`src/rtl/sr_driver_pkg.sv`:
```
// Shared types and constants for the SR latch driver.
package sr_driver_pkg;

  typedef enum logic [2:0] {
    StIdle,
    StDrive,
    StSettle,
    StCheck,
    StDone,
    StErr
  } state_e;

  // SR commands, ordered {s, r}
  localparam logic [1:0] SR_HOLD = 2'b00;
  localparam logic [1:0] SR_RST  = 2'b01;
  localparam logic [1:0] SR_SET  = 2'b10;
  localparam logic [1:0] SR_BAD  = 2'b11;

  localparam int unsigned RETRY_W = 3;
  localparam int unsigned TIMER_W = 4;

  // Command that drives the latch towards the target value
  function automatic logic [1:0] sr_drive_cmd(input logic target);
    return target ? SR_SET : SR_RST;
  endfunction

endpackage

```
`src/rtl/sr_driver_timer.sv`:
```
// Loadable down-counter timing the DRIVE and SETTLE phases; holds at zero.
module sr_driver_timer
  import sr_driver_pkg::*;
(
  input  logic               clk,
  input  logic               reset,
  input  logic               load,
  input  logic [TIMER_W-1:0] load_val,
  output logic               zero
);

  logic [TIMER_W-1:0] cnt_q, cnt_d;

  // Next count: load wins, otherwise count down until zero
  always_comb begin
    cnt_d = cnt_q;
    if (load) begin
      cnt_d = load_val;
    end else if (cnt_q != '0) begin
      cnt_d = cnt_q - 1'b1;
    end
  end

  // Count register with synchronous clear
  always_ff @(posedge clk) begin
    if (reset) begin
      cnt_q <= '0;
    end else begin
      cnt_q <= cnt_d;
    end
  end

  assign zero = (cnt_q == '0);

endmodule

```
`src/rtl/sr_driver.sv`:
```
// SR latch write driver: pulses s or r, lets the latch settle, optionally
// verifies the readback and retries. Readback/retry/ERR are built only when
// SR_DRIVER_READBACK_EN is defined.
module sr_driver
  import sr_driver_pkg::*;
#(
  parameter int unsigned PULSE_CYC  = 2,
  parameter int unsigned SETTLE_CYC = 1,
  parameter int unsigned MAX_RETRY  = 3
) (
  input  logic clk,
  input  logic reset,
  input  logic req_valid,
  output logic req_ready,
  input  logic req_data,
  input  logic q_fb,
  output logic s,
  output logic r,
  output logic done,
  output logic err
);

  // Timer counts down to zero, so load duration minus one
  localparam logic [TIMER_W-1:0] PulseLoad  = TIMER_W'(PULSE_CYC - 1);
  localparam logic [TIMER_W-1:0] SettleLoad = TIMER_W'(SETTLE_CYC - 1);

  state_e             state_q, state_d;
  logic               target_q, target_d;
  logic               timer_load, timer_zero;
  logic [TIMER_W-1:0] timer_val;
  logic [1:0]         sr_cmd;
  logic               accept;

`ifdef SR_DRIVER_READBACK_EN
  logic [RETRY_W-1:0] retry_q, retry_d;
`else
  logic               unused_q_fb;
  logic [RETRY_W-1:0] unused_retry_cfg;
  assign unused_q_fb      = q_fb;
  assign unused_retry_cfg = RETRY_W'(MAX_RETRY);
`endif

  assign req_ready = (state_q == StIdle) && !reset;
  assign accept    = req_valid && req_ready;

  // Never let the forbidden s=r=1 reach the pins
  assign {s, r} = (sr_cmd == SR_BAD) ? SR_HOLD : sr_cmd;

  // Next-state, timer control and outputs
  always_comb begin
    state_d    = state_q;
    target_d   = target_q;
    timer_load = 1'b0;
    timer_val  = '0;
    sr_cmd     = SR_HOLD;
    done       = 1'b0;
    err        = 1'b0;
`ifdef SR_DRIVER_READBACK_EN
    retry_d    = retry_q;
`endif
    unique case (state_q)
      StIdle: begin
        if (accept) begin
          target_d   = req_data;
          timer_load = 1'b1;
          timer_val  = PulseLoad;
          state_d    = StDrive;
`ifdef SR_DRIVER_READBACK_EN
          retry_d    = '0;
`endif
        end
      end
      StDrive: begin
        sr_cmd = sr_drive_cmd(target_q);
        if (timer_zero) begin
          timer_load = 1'b1;
          timer_val  = SettleLoad;
          state_d    = StSettle;
        end
      end
      StSettle: begin
        if (timer_zero) begin
`ifdef SR_DRIVER_READBACK_EN
          state_d = StCheck;
`else
          state_d = StDone;
`endif
        end
      end
      StCheck: begin
`ifdef SR_DRIVER_READBACK_EN
        if (q_fb == target_q) begin
          state_d = StDone;
        end else if (retry_q < RETRY_W'(MAX_RETRY)) begin
          retry_d    = retry_q + 1'b1;
          timer_load = 1'b1;
          timer_val  = PulseLoad;
          state_d    = StDrive;
        end else begin
          state_d = StErr;
        end
`else
        state_d = StIdle;
`endif
      end
      StDone: begin
        done    = 1'b1;
        state_d = StIdle;
      end
      StErr: begin
`ifdef SR_DRIVER_READBACK_EN
        done = 1'b1;
        err  = 1'b1;
`endif
        state_d = StIdle;
      end
      default: state_d = StIdle;
    endcase
  end

  // State registers with synchronous reset
  always_ff @(posedge clk) begin
    if (reset) begin
      state_q  <= StIdle;
      target_q <= 1'b0;
`ifdef SR_DRIVER_READBACK_EN
      retry_q  <= '0;
`endif
    end else begin
      state_q  <= state_d;
      target_q <= target_d;
`ifdef SR_DRIVER_READBACK_EN
      retry_q  <= retry_d;
`endif
    end
  end

  sr_driver_timer u_timer (
    .clk      (clk),
    .reset    (reset),
    .load     (timer_load),
    .load_val (timer_val),
    .zero     (timer_zero)
  );

endmodule

```
`config.mk`:
```
export PLATFORM = ihp-sg13g2
export DESIGN_NAME = sr_driver
export DESIGN_NICKNAME = d
export VERILOG_FILES = /design/src/rtl/sr_driver_pkg.sv /design/src/rtl/sr_driver_timer.sv /design/src/rtl/sr_driver.sv
export SDC_FILE = /design/constraint.sdc
export NUM_CORES = 1
export LEC_CHECK = 0
export BUFFER_PORTS_ARGS = -buffer_cell sg13g2_buf_2
export CAP_MARGIN = 20
export CORE_AREA = 18 18 81 84
export CTS_BUF_LIST = sg13g2_buf_16
export DETAILED_ROUTE_END_ITERATION = 12
export DIE_AREA = 0 0 99 102
export MAX_ROUTING_LAYER = Metal4
export SKIP_LAST_GASP = 1
export SLEW_MARGIN = 5
export SYNTH_ARGS = -nofsm -noshare
export SYNTH_HDL_FRONTEND = slang
export SYNTH_HIERARCHICAL = 1
export SYNTH_SLANG_ARGS = --single-unit
```
`constraint.sdc`:
```
create_clock -name clk -period 1.3 [get_ports clk]
set_input_delay 0.26 -clock clk [delete_from_list [all_inputs] [get_ports clk]]
set_output_delay 0.26 -clock clk [all_outputs]
set_load 0.02 [all_outputs]
```
==> results.json, run 1 <==
{
  "status": "finished, final reports clean",
  "drive_gt1_share_pct": 22.37,
  "cts_setup_buffers": 0,
  "layout.nets": 83,
  "cp-end-kind": "flip-flop",
  "swShare_pct": 24.34,
  "dp_slack_ns": 0.2290,
  "grt_pass1_wl_mm": 2.692,
  "vias_per_cell": 5.513,
  "min_path_cells": 1,
  "dieArea_um2": 10100,
  "ctsResizeCount": 0,
  "nWellTaps": 0,
  "max_freq_mhz": 914.6,
  "internal-power_uw": 922.6,
  "rr_endpoint": "u_timer/cnt_q[2]",
  "finalHoldViolCount": 0,
  "ioPinCount": 10,
  "route.detailed.drc": 0,
  "hp-start": "state_q[2]",
  "dp.final_hpwl_mm": 1.186,
  "cts_buffer_depth": 2,
  "wire_per_inst_um": 19.55,
  "fin_setup_tns_ns": 0,
  "clock-sinks": 8,
  "relSlewSlack_pct": 90.02,
  "cp.arrival_ns": 1.09,
  "core_um2": 4010,
  "design_area_um2": 1154,
  "n_antenna_cell": 0,
  "antenna_left": 0,
  "power_switching_uw": 296.8,
  "clock_skew_ns": 0.0006520,
  "dr_wl_metal4_um": 35,
  "worst_pin_slew_ns": 0.2502,
  "synth-seq-cells": 8,
  "dr_wl_metal3_um": 679,
  "slew_violations": 0,
  "die_w_um": 99,
  "root_buffer": "buf_16",
  "cts_buffers": 3,
  "drt_wl_total_mm": 1.486,
  "gp_congestion": 0.5588,
  "cts_tree": "built",
  "antenna_found_initial": 0,
  "grt_max_degree": 9,
  "synthCells": 56,
  "p_comb_share_pct": 25.6,
  "ir_drop_uv": 5374,
  "htreeDepth": 1,
  "reg2reg_slack_ns": 0.21,
  "yosys_warnings": 4,
  "fanout_violations": 0,
  "synthToLayoutAreaGrowth_pct": 30.86,
  "die_h_um": 102,
  "cp_max_fo": 7,
  "port_buffers": 7,
  "syn_area_um2": 881.8,
  "powerDensity_nw_per_um2": 1057,
  "synth.lib_cells_used.distinct": 24,
  "dr.pass1.iters": 4,
  "r2r-start": "u_timer/cnt_q[1]",
  "hp-class": "flip-flop to flip-flop",
  "rows": 17,
  "rsz0062_at_grt": "false",
  "min_period_ns": 1.093,
  "critical_path_class": "flip-flop to flip-flop",
  "pwr-share-seq_pct": 39.8,
  "drt-metal2-wl_um": 770,
  "startpoint_type": "flip-flop",
  "fin_ws_ns": 0.2067,
  "overflow": 0,
  "syn_avg_cell_area_um2": 15.75,
  "finalCritPeriodShare_pct": 84.10,
  "clockPowerShare_pct": 34.6,
  "post_dp_cell_area_um2": 1018,
  "drtIter0Drc": 29,
  "fill_cells": 275,
  "setup_viol": 0,
  "grt_util_all_layers_pct": 3.456,
  "drv_cap": 0,
  "start_util_pct": 21.99,
  "leakage_uw": 0.1840,
  "first_global_vias": 451,
  "whs_endpoint": "state_q[1]",
  "cp.required_ns": 1.30,
  "yosysSeqAreaShare_pct": 44.45,
  "clk_pin_slew_ns": 0.02,
  "clk_latency_ns": 0.12,
  "hold_buffers": 0,
  "vias": 419,
  "rr_worst_depth": 6
}
-- Yosys cell counts --
cell,count,share of area (%)
nor3_1,2,2.1
nand2b_1,1,1.0
a21oi_1,3,3.1
xor2_1,1,1.6
tiehi,2,1.6
and3_1,2,2.9
o21ai_1,1,1.0
nor4_2,2,4.9
or3_2,1,1.6
nor2b_1,6,6.2
a21oi_2,1,1.6
or3_1,2,2.9
mux2_1,2,4.1
dfrbpq_1,8,44
and4_2,1,1.9
buf_1,1,0.82
nor2_1,2,1.6
inv_1,6,3.7
tielo,1,0.82
nor2_2,2,2.5
and2_1,2,2.1
nand2_1,3,2.5
a22oi_1,3,3.7
nor4_1,1,1.2
-- area by class of cell --
| cell class | count | area, um2 | area share (%) |
|---|---|---|---|
| multi-input combinational | 38 | 428.2 | 37.11 |
| sequential | 8 | 391.9 | 33.96 |
| clock buffer | 3 | 136.1 | 11.79 |
| tie | 12 | 87.09 | 7.547 |
| timing repair buffer | 9 | 78.02 | 6.761 |
| inverter | 6 | 32.66 | 2.830 |
-- stage by stage --
stage,std cells,power [uW],utilization (%),hold slack (ns)
2_1_floorplan,65,710.5,-,0.2982
3_3_place_gp,73,783.2,25.38,0.3194
3_5_place_dp,73,798.1,25.38,0.3307
4_1_cts,76,1229,28.78,0.3361
5_1_grt,76,1292,28.78,0.3529
6_report,76,1220,28.78,0.3346
-- power groups by stage --
stage | Clock [uW] | Combinational (uW) | Sequential [uW]
2_1_floorplan | 0 | 240 | 470
3_3_place_gp | 0 | 301 | 482
3_5_place_dp | 0 | 310 | 488
4_1_cts | 429 | 315 | 485
5_1_grt | 442 | 357 | 493
6_report | 422 | 312 | 485
-- critical path, cell delays in order (launching register included) --
cell and delay, ns:
dfrbpq_1 0.21, nor4_2 0.19, a22oi_1 0.10, nor2b_1 0.22, inv_1 0.09, o21ai_1 0.10
a21oi_1 0.05
-- layout by cell type, fill, tap and decap left out, types with 2 or more instances in the layout --
cell type	n
inv_1	6
tielo	4
tiehi	8
nor2_2	2
nor4_2	2
nor3_1	2
a21oi_1	3
buf_2	7
mux2_1	2
buf_16	3
and2_1	2
nor2_1	2
nor2b_1	6
or3_1	2
dfrbpq_1	8
a22oi_1	3
and3_1	2
buf_1	2
nand2_1	3
-- per-layer routing --
layer | part of all wire [%] | up-vias | track usage [%]
Metal1 | - | 225 | -
Metal4 | 2.4 | 0 | 0
Metal2 | 52 | 183 | 6.159
Metal5 | 0 | - | -
Metal3 | 46 | 11 | 4.051
-- state kept, by name, indices dropped and copies added, names as in the netlist --
name	cells
u_timer/cnt_q	4
target_q	1
state_q	3
-- worst max-delay path by stage --
stage / to / cells after the start / start / slack (ns)
2_1_floorplan: u_timer/cnt_q[1] / 5 / u_timer/cnt_q[1] / 0.27
3_3_place_gp: u_timer/cnt_q[1] / 5 / u_timer/cnt_q[1] / 0.27
3_5_place_dp: u_timer/cnt_q[2] / 6 / u_timer/cnt_q[1] / 0.23
4_1_cts: u_timer/cnt_q[2] / 6 / u_timer/cnt_q[1] / 0.21
5_1_grt: u_timer/cnt_q[1] / 5 / u_timer/cnt_q[1] / 0.11
6_report: u_timer/cnt_q[2] / 6 / u_timer/cnt_q[1] / 0.21
-- cells by family (layout without fill, tap and decap cells) --
logic type,after synthesis,in the layout,share of synthesized area [%]
xor+xnor,1,1,1.646
compound gates,8,8,9.453
buf+inv,7,18,4.527
other cells,3,12,2.469
mux,2,2,4.116
flops,8,8,44.45
simple gates,27,27,33.34
No activity file was read; power rests on OpenSTA's default activity.
==> run 2, diff against run 1 <==
==> constraint.sdc (replaced) <==
create_clock -name clk -period 1 [get_ports clk]
set_input_delay 0.2 -clock clk [delete_from_list [all_inputs] [get_ports clk]]
set_output_delay 0.2 -clock clk [all_outputs]
set_load 0.02 [all_outputs]
==> run 2 against run 1 <==
Net effect: critical path depth did not move; highest routed layer unchanged; sequential share of layout area fell by 1.3 points; wire length rose by 1.9%; largest power group unchanged; clock power increased by 30%; sequential power up 24%; clock skew about the same; sequential cell count did not move; fmax is 21% higher; count of clock-buffer cells in the layout unchanged.
==> results.json, run 2 (synthesis results as in run 1) <==
{
  "status": "finished, final reports clean",
  "vias": 425,
  "finalHoldViolCount": 0,
  "first_global_vias": 459,
  "hp-class": "primary input to flip-flop",
  "cp.arrival_ns": 0.90,
  "min_period_ns": 0.9067,
  "start_util_pct": 21.99,
  "multi_input_area_um2": 431.8,
  "antenna_left": 0,
  "hold_buffers": 0,
  "route.detailed.drc": 0,
  "reg2reg_slack_ns": 0.09,
  "layout.nets": 89,
  "top_register": "u_timer/cnt_q",
  "synthToLayoutAreaGrowth_pct": 36.21,
  "overflow": 0,
  "cts_buffers": 3,
  "clock_skew_ns": 0.0003117,
  "dp.final_hpwl_mm": 1.179,
  "ir_drop_uv": 5071,
  "antenna_found_initial": 0,
  "rows": 17,
  "fin_setup_tns_ns": 0,
  "htreeDepth": 1,
  "clock-sinks": 8,
  "dieArea_um2": 10100,
  "relSlewSlack_pct": 93.59,
  "vias_per_cell": 5.183,
  "max_freq_mhz": 1103,
  "dr_wl_metal3_um": 652,
  "dpl.cell_count": 76,
  "gp_congestion": 0.5587,
  "die_h_um": 102,
  "cp_max_fo": 7,
  "leakage_uw": 0.1797,
  "worst_pin_slew_ns": 0.1607,
  "ctsResizeCount": 0,
  "final_cell_mix": "buf_1, dfrbpq_1, tiehi",
  "finalCritPeriodShare_pct": 90.67,
  "regArea_um2": 391.9,
  "cp-end-kind": "flip-flop",
  "fanout_violations": 0,
  "startpoint_type": "flip-flop",
  "setup_viol": 0,
  "drt_wl_total_mm": 1.514,
  "drtIter0Drc": 28,
  "clk_latency_ns": 0.12,
  "reg_top3": "u_timer/cnt_q: 4 flops, state_q: 3 flops, target_q: 1 flops",
  "slew_violations": 0,
  "drt-metal2-wl_um": 843,
  "drive_gt1_share_pct": 21.95,
  "grt_util_all_layers_pct": 3.341,
  "clk_pin_slew_ns": 0.02,
  "power_uw": 1632,
  "dr.pass1.iters": 4,
  "fin_cells": 82,
  "powerDensity_nw_per_um2": 1359,
  "cts_setup_buffers": 0,
  "ioPinCount": 10,
  "nWellTaps": 0,
  "cts_tree": "built",
  "port_buffers": 7,
  "grt_pass1_wl_mm": 2.577,
  "die_w_um": 99,
  "root_buffer": "buf_16",
  "cp.required_ns": 1.00,
  "wire_per_inst_um": 18.46,
  "fill_cells": 281,
  "core_um2": 4010,
  "grt_max_degree": 9,
  "largest_reg_flops": 4,
  "cts_buffer_depth": 2,
  "n_antenna_cell": 0,
  "critical_path_class": "flip-flop to flip-flop",
  "drv_cap": 0,
  "dr_wl_metal4_um": 18
}
run 2: layout make-up:
type | instances | area share (%)
clock buffer | 3 | 11.33
inverter | 6 | 2.719
multi-input combinational | 38 | 35.95
sequential | 8 | 32.63
tie | 12 | 7.251
timing repair buffer | 15 | 10.12
run 2: final timing paths:
path                                    endpoint  cells past startpoint             start
worst min-delay path                  state_q[2]                      3             reset
worst min register to register        state_q[1]                      1        state_q[2]
worst max register to register  u_timer/cnt_q[2]                      6  u_timer/cnt_q[2]
worst max-delay path            u_timer/cnt_q[2]                      6  u_timer/cnt_q[2]
run 2: where the power goes:
part | total (uW) | internal (uW) | switching (uW)
sequential | 602 | 554 | 48.6
clock | 549 | 435 | 113
combinational | 481 | 244 | 237
run 2: stage by stage:
step	utilization (%)	setup slack, ns	area [um2]	hold slack (ns)
global placement	26.02	0.09060	1043	0.3206
global route	29.95	-0.009313	1201	0.3222
CTS	29.41	0.06452	1179	0.3113
finish	29.95	0.09332	1201	0.3145
floorplan	-	0.03158	950.7	0.2503
detailed placement	26.02	0.07042	1043	0.3255
run 2: worst max-delay path, cell delays in order, from the launching register on:
cell and delay [ns]:
dfrbpq_1 0.19, nor4_2 0.15, a22oi_1 0.11, nor2b_2 0.12, inv_1 0.07, o21ai_1 0.09, a21oi_1 0.04
run 2: routing by layer:
metal | up-vias | track usage (%) | part of all wire [%]
Metal1 | 238 | - | -
Metal2 | 183 | 5.877 | 56
Metal3 | 4 | 3.976 | 43
Metal4 | 0 | 0 | 1.2
Metal5 | - | - | 0
==> run 3, diff against run 2 <==
--- a/config.mk
+++ b/config.mk
@@ -12,6 +12,7 @@
 export DETAILED_ROUTE_END_ITERATION = 12
 export DIE_AREA = 0 0 99 102
 export MAX_ROUTING_LAYER = Metal4
+export PLACE_DENSITY = 0.49
 export SKIP_LAST_GASP = 1
 export SLEW_MARGIN = 5
 export SYNTH_ARGS = -nofsm -noshare
==> run 3 against run 2 <==
Net effect: combinational power decreased by 8.1%; wire length decreased by 7.7%; register-to-register slack improved by 0.02 ns; final area decreased by 1.1%; count of clock-buffer cells in the layout unchanged; hold slack got worse by 0.0032 ns; critical path type is now flip-flop to output port.
==> results.json, run 3 (synthesis results as in run 1) <==
{
  "clockPowerShare_pct": 34.3,
  "pwr-share-seq_pct": 38.2,
  "cts_tree": "built",
  "design_area_um2": 1188,
  "first_global_vias": 376,
  "grt_pass1_wl_mm": 2.275,
  "antenna_found_initial": 0,
  "critical_path_class": "flip-flop to output port",
  "dieArea_um2": 10100,
  "drv_cap": 0,
  "overflow": 0,
  "max_freq_mhz": 1099,
  "synthToLayoutAreaGrowth_pct": 34.77,
  "n_antenna_cell": 0,
  "rr_worst_depth": 6,
  "leakage_uw": 0.1811,
  "start_util_pct": 21.99,
  "cp_max_fo": 8,
  "ioPinCount": 10,
  "clock-sinks": 8,
  "gp_congestion": 0.6011,
  "clock_skew_ns": 0.0005972,
  "dp_slack_ns": 0.09738,
  "antenna_left": 0,
  "rsz0062_at_grt": "false",
  "ctsResizeCount": 0,
  "powerDensity_nw_per_um2": 1350,
  "grt_max_degree": 9,
  "hp-class": "primary input to flip-flop",
  "cp-end-kind": "output port",
  "cts_buffers": 3,
  "min_period_ns": 0.9099,
  "grt_util_all_layers_pct": 3.096,
  "slew_violations": 0,
  "power_switching_uw": 378.4,
  "clk_latency_ns": 0.12,
  "min_path_cells": 3,
  "clk_pin_slew_ns": 0.02,
  "final_cell_mix": "tiehi, buf_2, dfrbpq_1",
  "final_core_util_pct": 29.64,
  "finalHoldViolCount": 0,
  "vias": 383,
  "fin_setup_tns_ns": 0,
  "dr.pass1.iters": 3,
  "hold_buffers": 0,
  "cts_setup_buffers": 0,
  "cp.required_ns": 0.80,
  "drtIter0Drc": 13,
  "die_h_um": 102,
  "cts_buffer_depth": 2,
  "worst_pin_slew_ns": 0.1682,
  "route.detailed.drc": 0,
  "ir_drop_uv": 7518,
  "startpoint_type": "flip-flop",
  "drt_wl_total_mm": 1.398,
  "internal-power_uw": 1226,
  "fill_cells": 278,
  "hold_ws_ns": 0.3114,
  "fin_ws_ns": 0.09008,
  "setup_viol": 0,
  "cp.arrival_ns": 0.71,
  "root_buffer": "buf_16",
  "dp.final_hpwl_mm": 1.063,
  "core_um2": 4010,
  "status": "finished, final reports clean",
  "htreeDepth": 1,
  "port_buffers": 7,
  "swShare_pct": 23.59,
  "vias_per_cell": 4.788,
  "die_w_um": 99,
  "largest_reg_flops": 4,
  "p_comb_share_pct": 27.5,
  "fanout_violations": 0,
  "nWellTaps": 0,
  "finalCritPeriodShare_pct": 90.99,
  "layout.nets": 87,
  "reg_top3": "u_timer/cnt_q: 4 flops, state_q: 3 flops, target_q: 1 flops",
  "top_register": "u_timer/cnt_q",
  "rows": 17,
  "wire_per_inst_um": 17.48,
  "post_dp_cell_area_um2": 1051,
  "drive_gt1_share_pct": 23.75,
  "relSlewSlack_pct": 93.29,
  "layout_commonest_cell": "tiehi"
}
-- run 3: power by group through the flow --
stage / Combinational, uW / Sequential, uW / Clock, uW
floorplan: 319 / 611 / 0
global placement: 449 / 614 / 0
global route: 497 / 622 / 573
CTS: 447 / 611 / 557
detailed placement: 444 / 613 / 0
finish: 442 / 613 / 550
-- run 3: critical path, cell delays in order, from the launching register on --
cell	delay (ns)
dfrbpq_2	0.23
inv_1	0.07
nor4_1	0.15
buf_2	0.14
-- run 3: area by class of cell --
type                       count  area (um2)  share of cell area (%)
inverter                       6       32.66                   2.748
sequential                     8       393.7                   33.13
tie                           12       87.09                   7.328
clock buffer                   3       136.1                   11.45
multi-input combinational     38       431.8                   36.34
timing repair buffer          13       107.1                   9.008
-- run 3: metal layers --
metal | wire (um) | global-route usage [%]
Metal2 | 761 | 5.313
Metal3 | 636 | 3.790
Metal4 | 0 | 0
Metal5 | 0 | -
-- run 3: path summary, 6_finish.rpt --
check	slack, ns	startpoint	end
max	0.09	state_q[0]	r
min	0.31	reset	state_q[2]
max reg2reg	0.11	u_timer/cnt_q[1]	u_timer/cnt_q[2]
min reg2reg	0.34	state_q[2]	state_q[1]
-- run 3: stage by stage --
| step | cells | power [uW] |
|---|---|---|
| 6_report | 80 | 1604 |
| 3_3_place_gp | 77 | 1063 |
| 4_1_cts | 80 | 1615 |
| 3_5_place_dp | 77 | 1056 |
| 5_1_grt | 80 | 1692 |
| 2_1_floorplan | 65 | 930.2 |
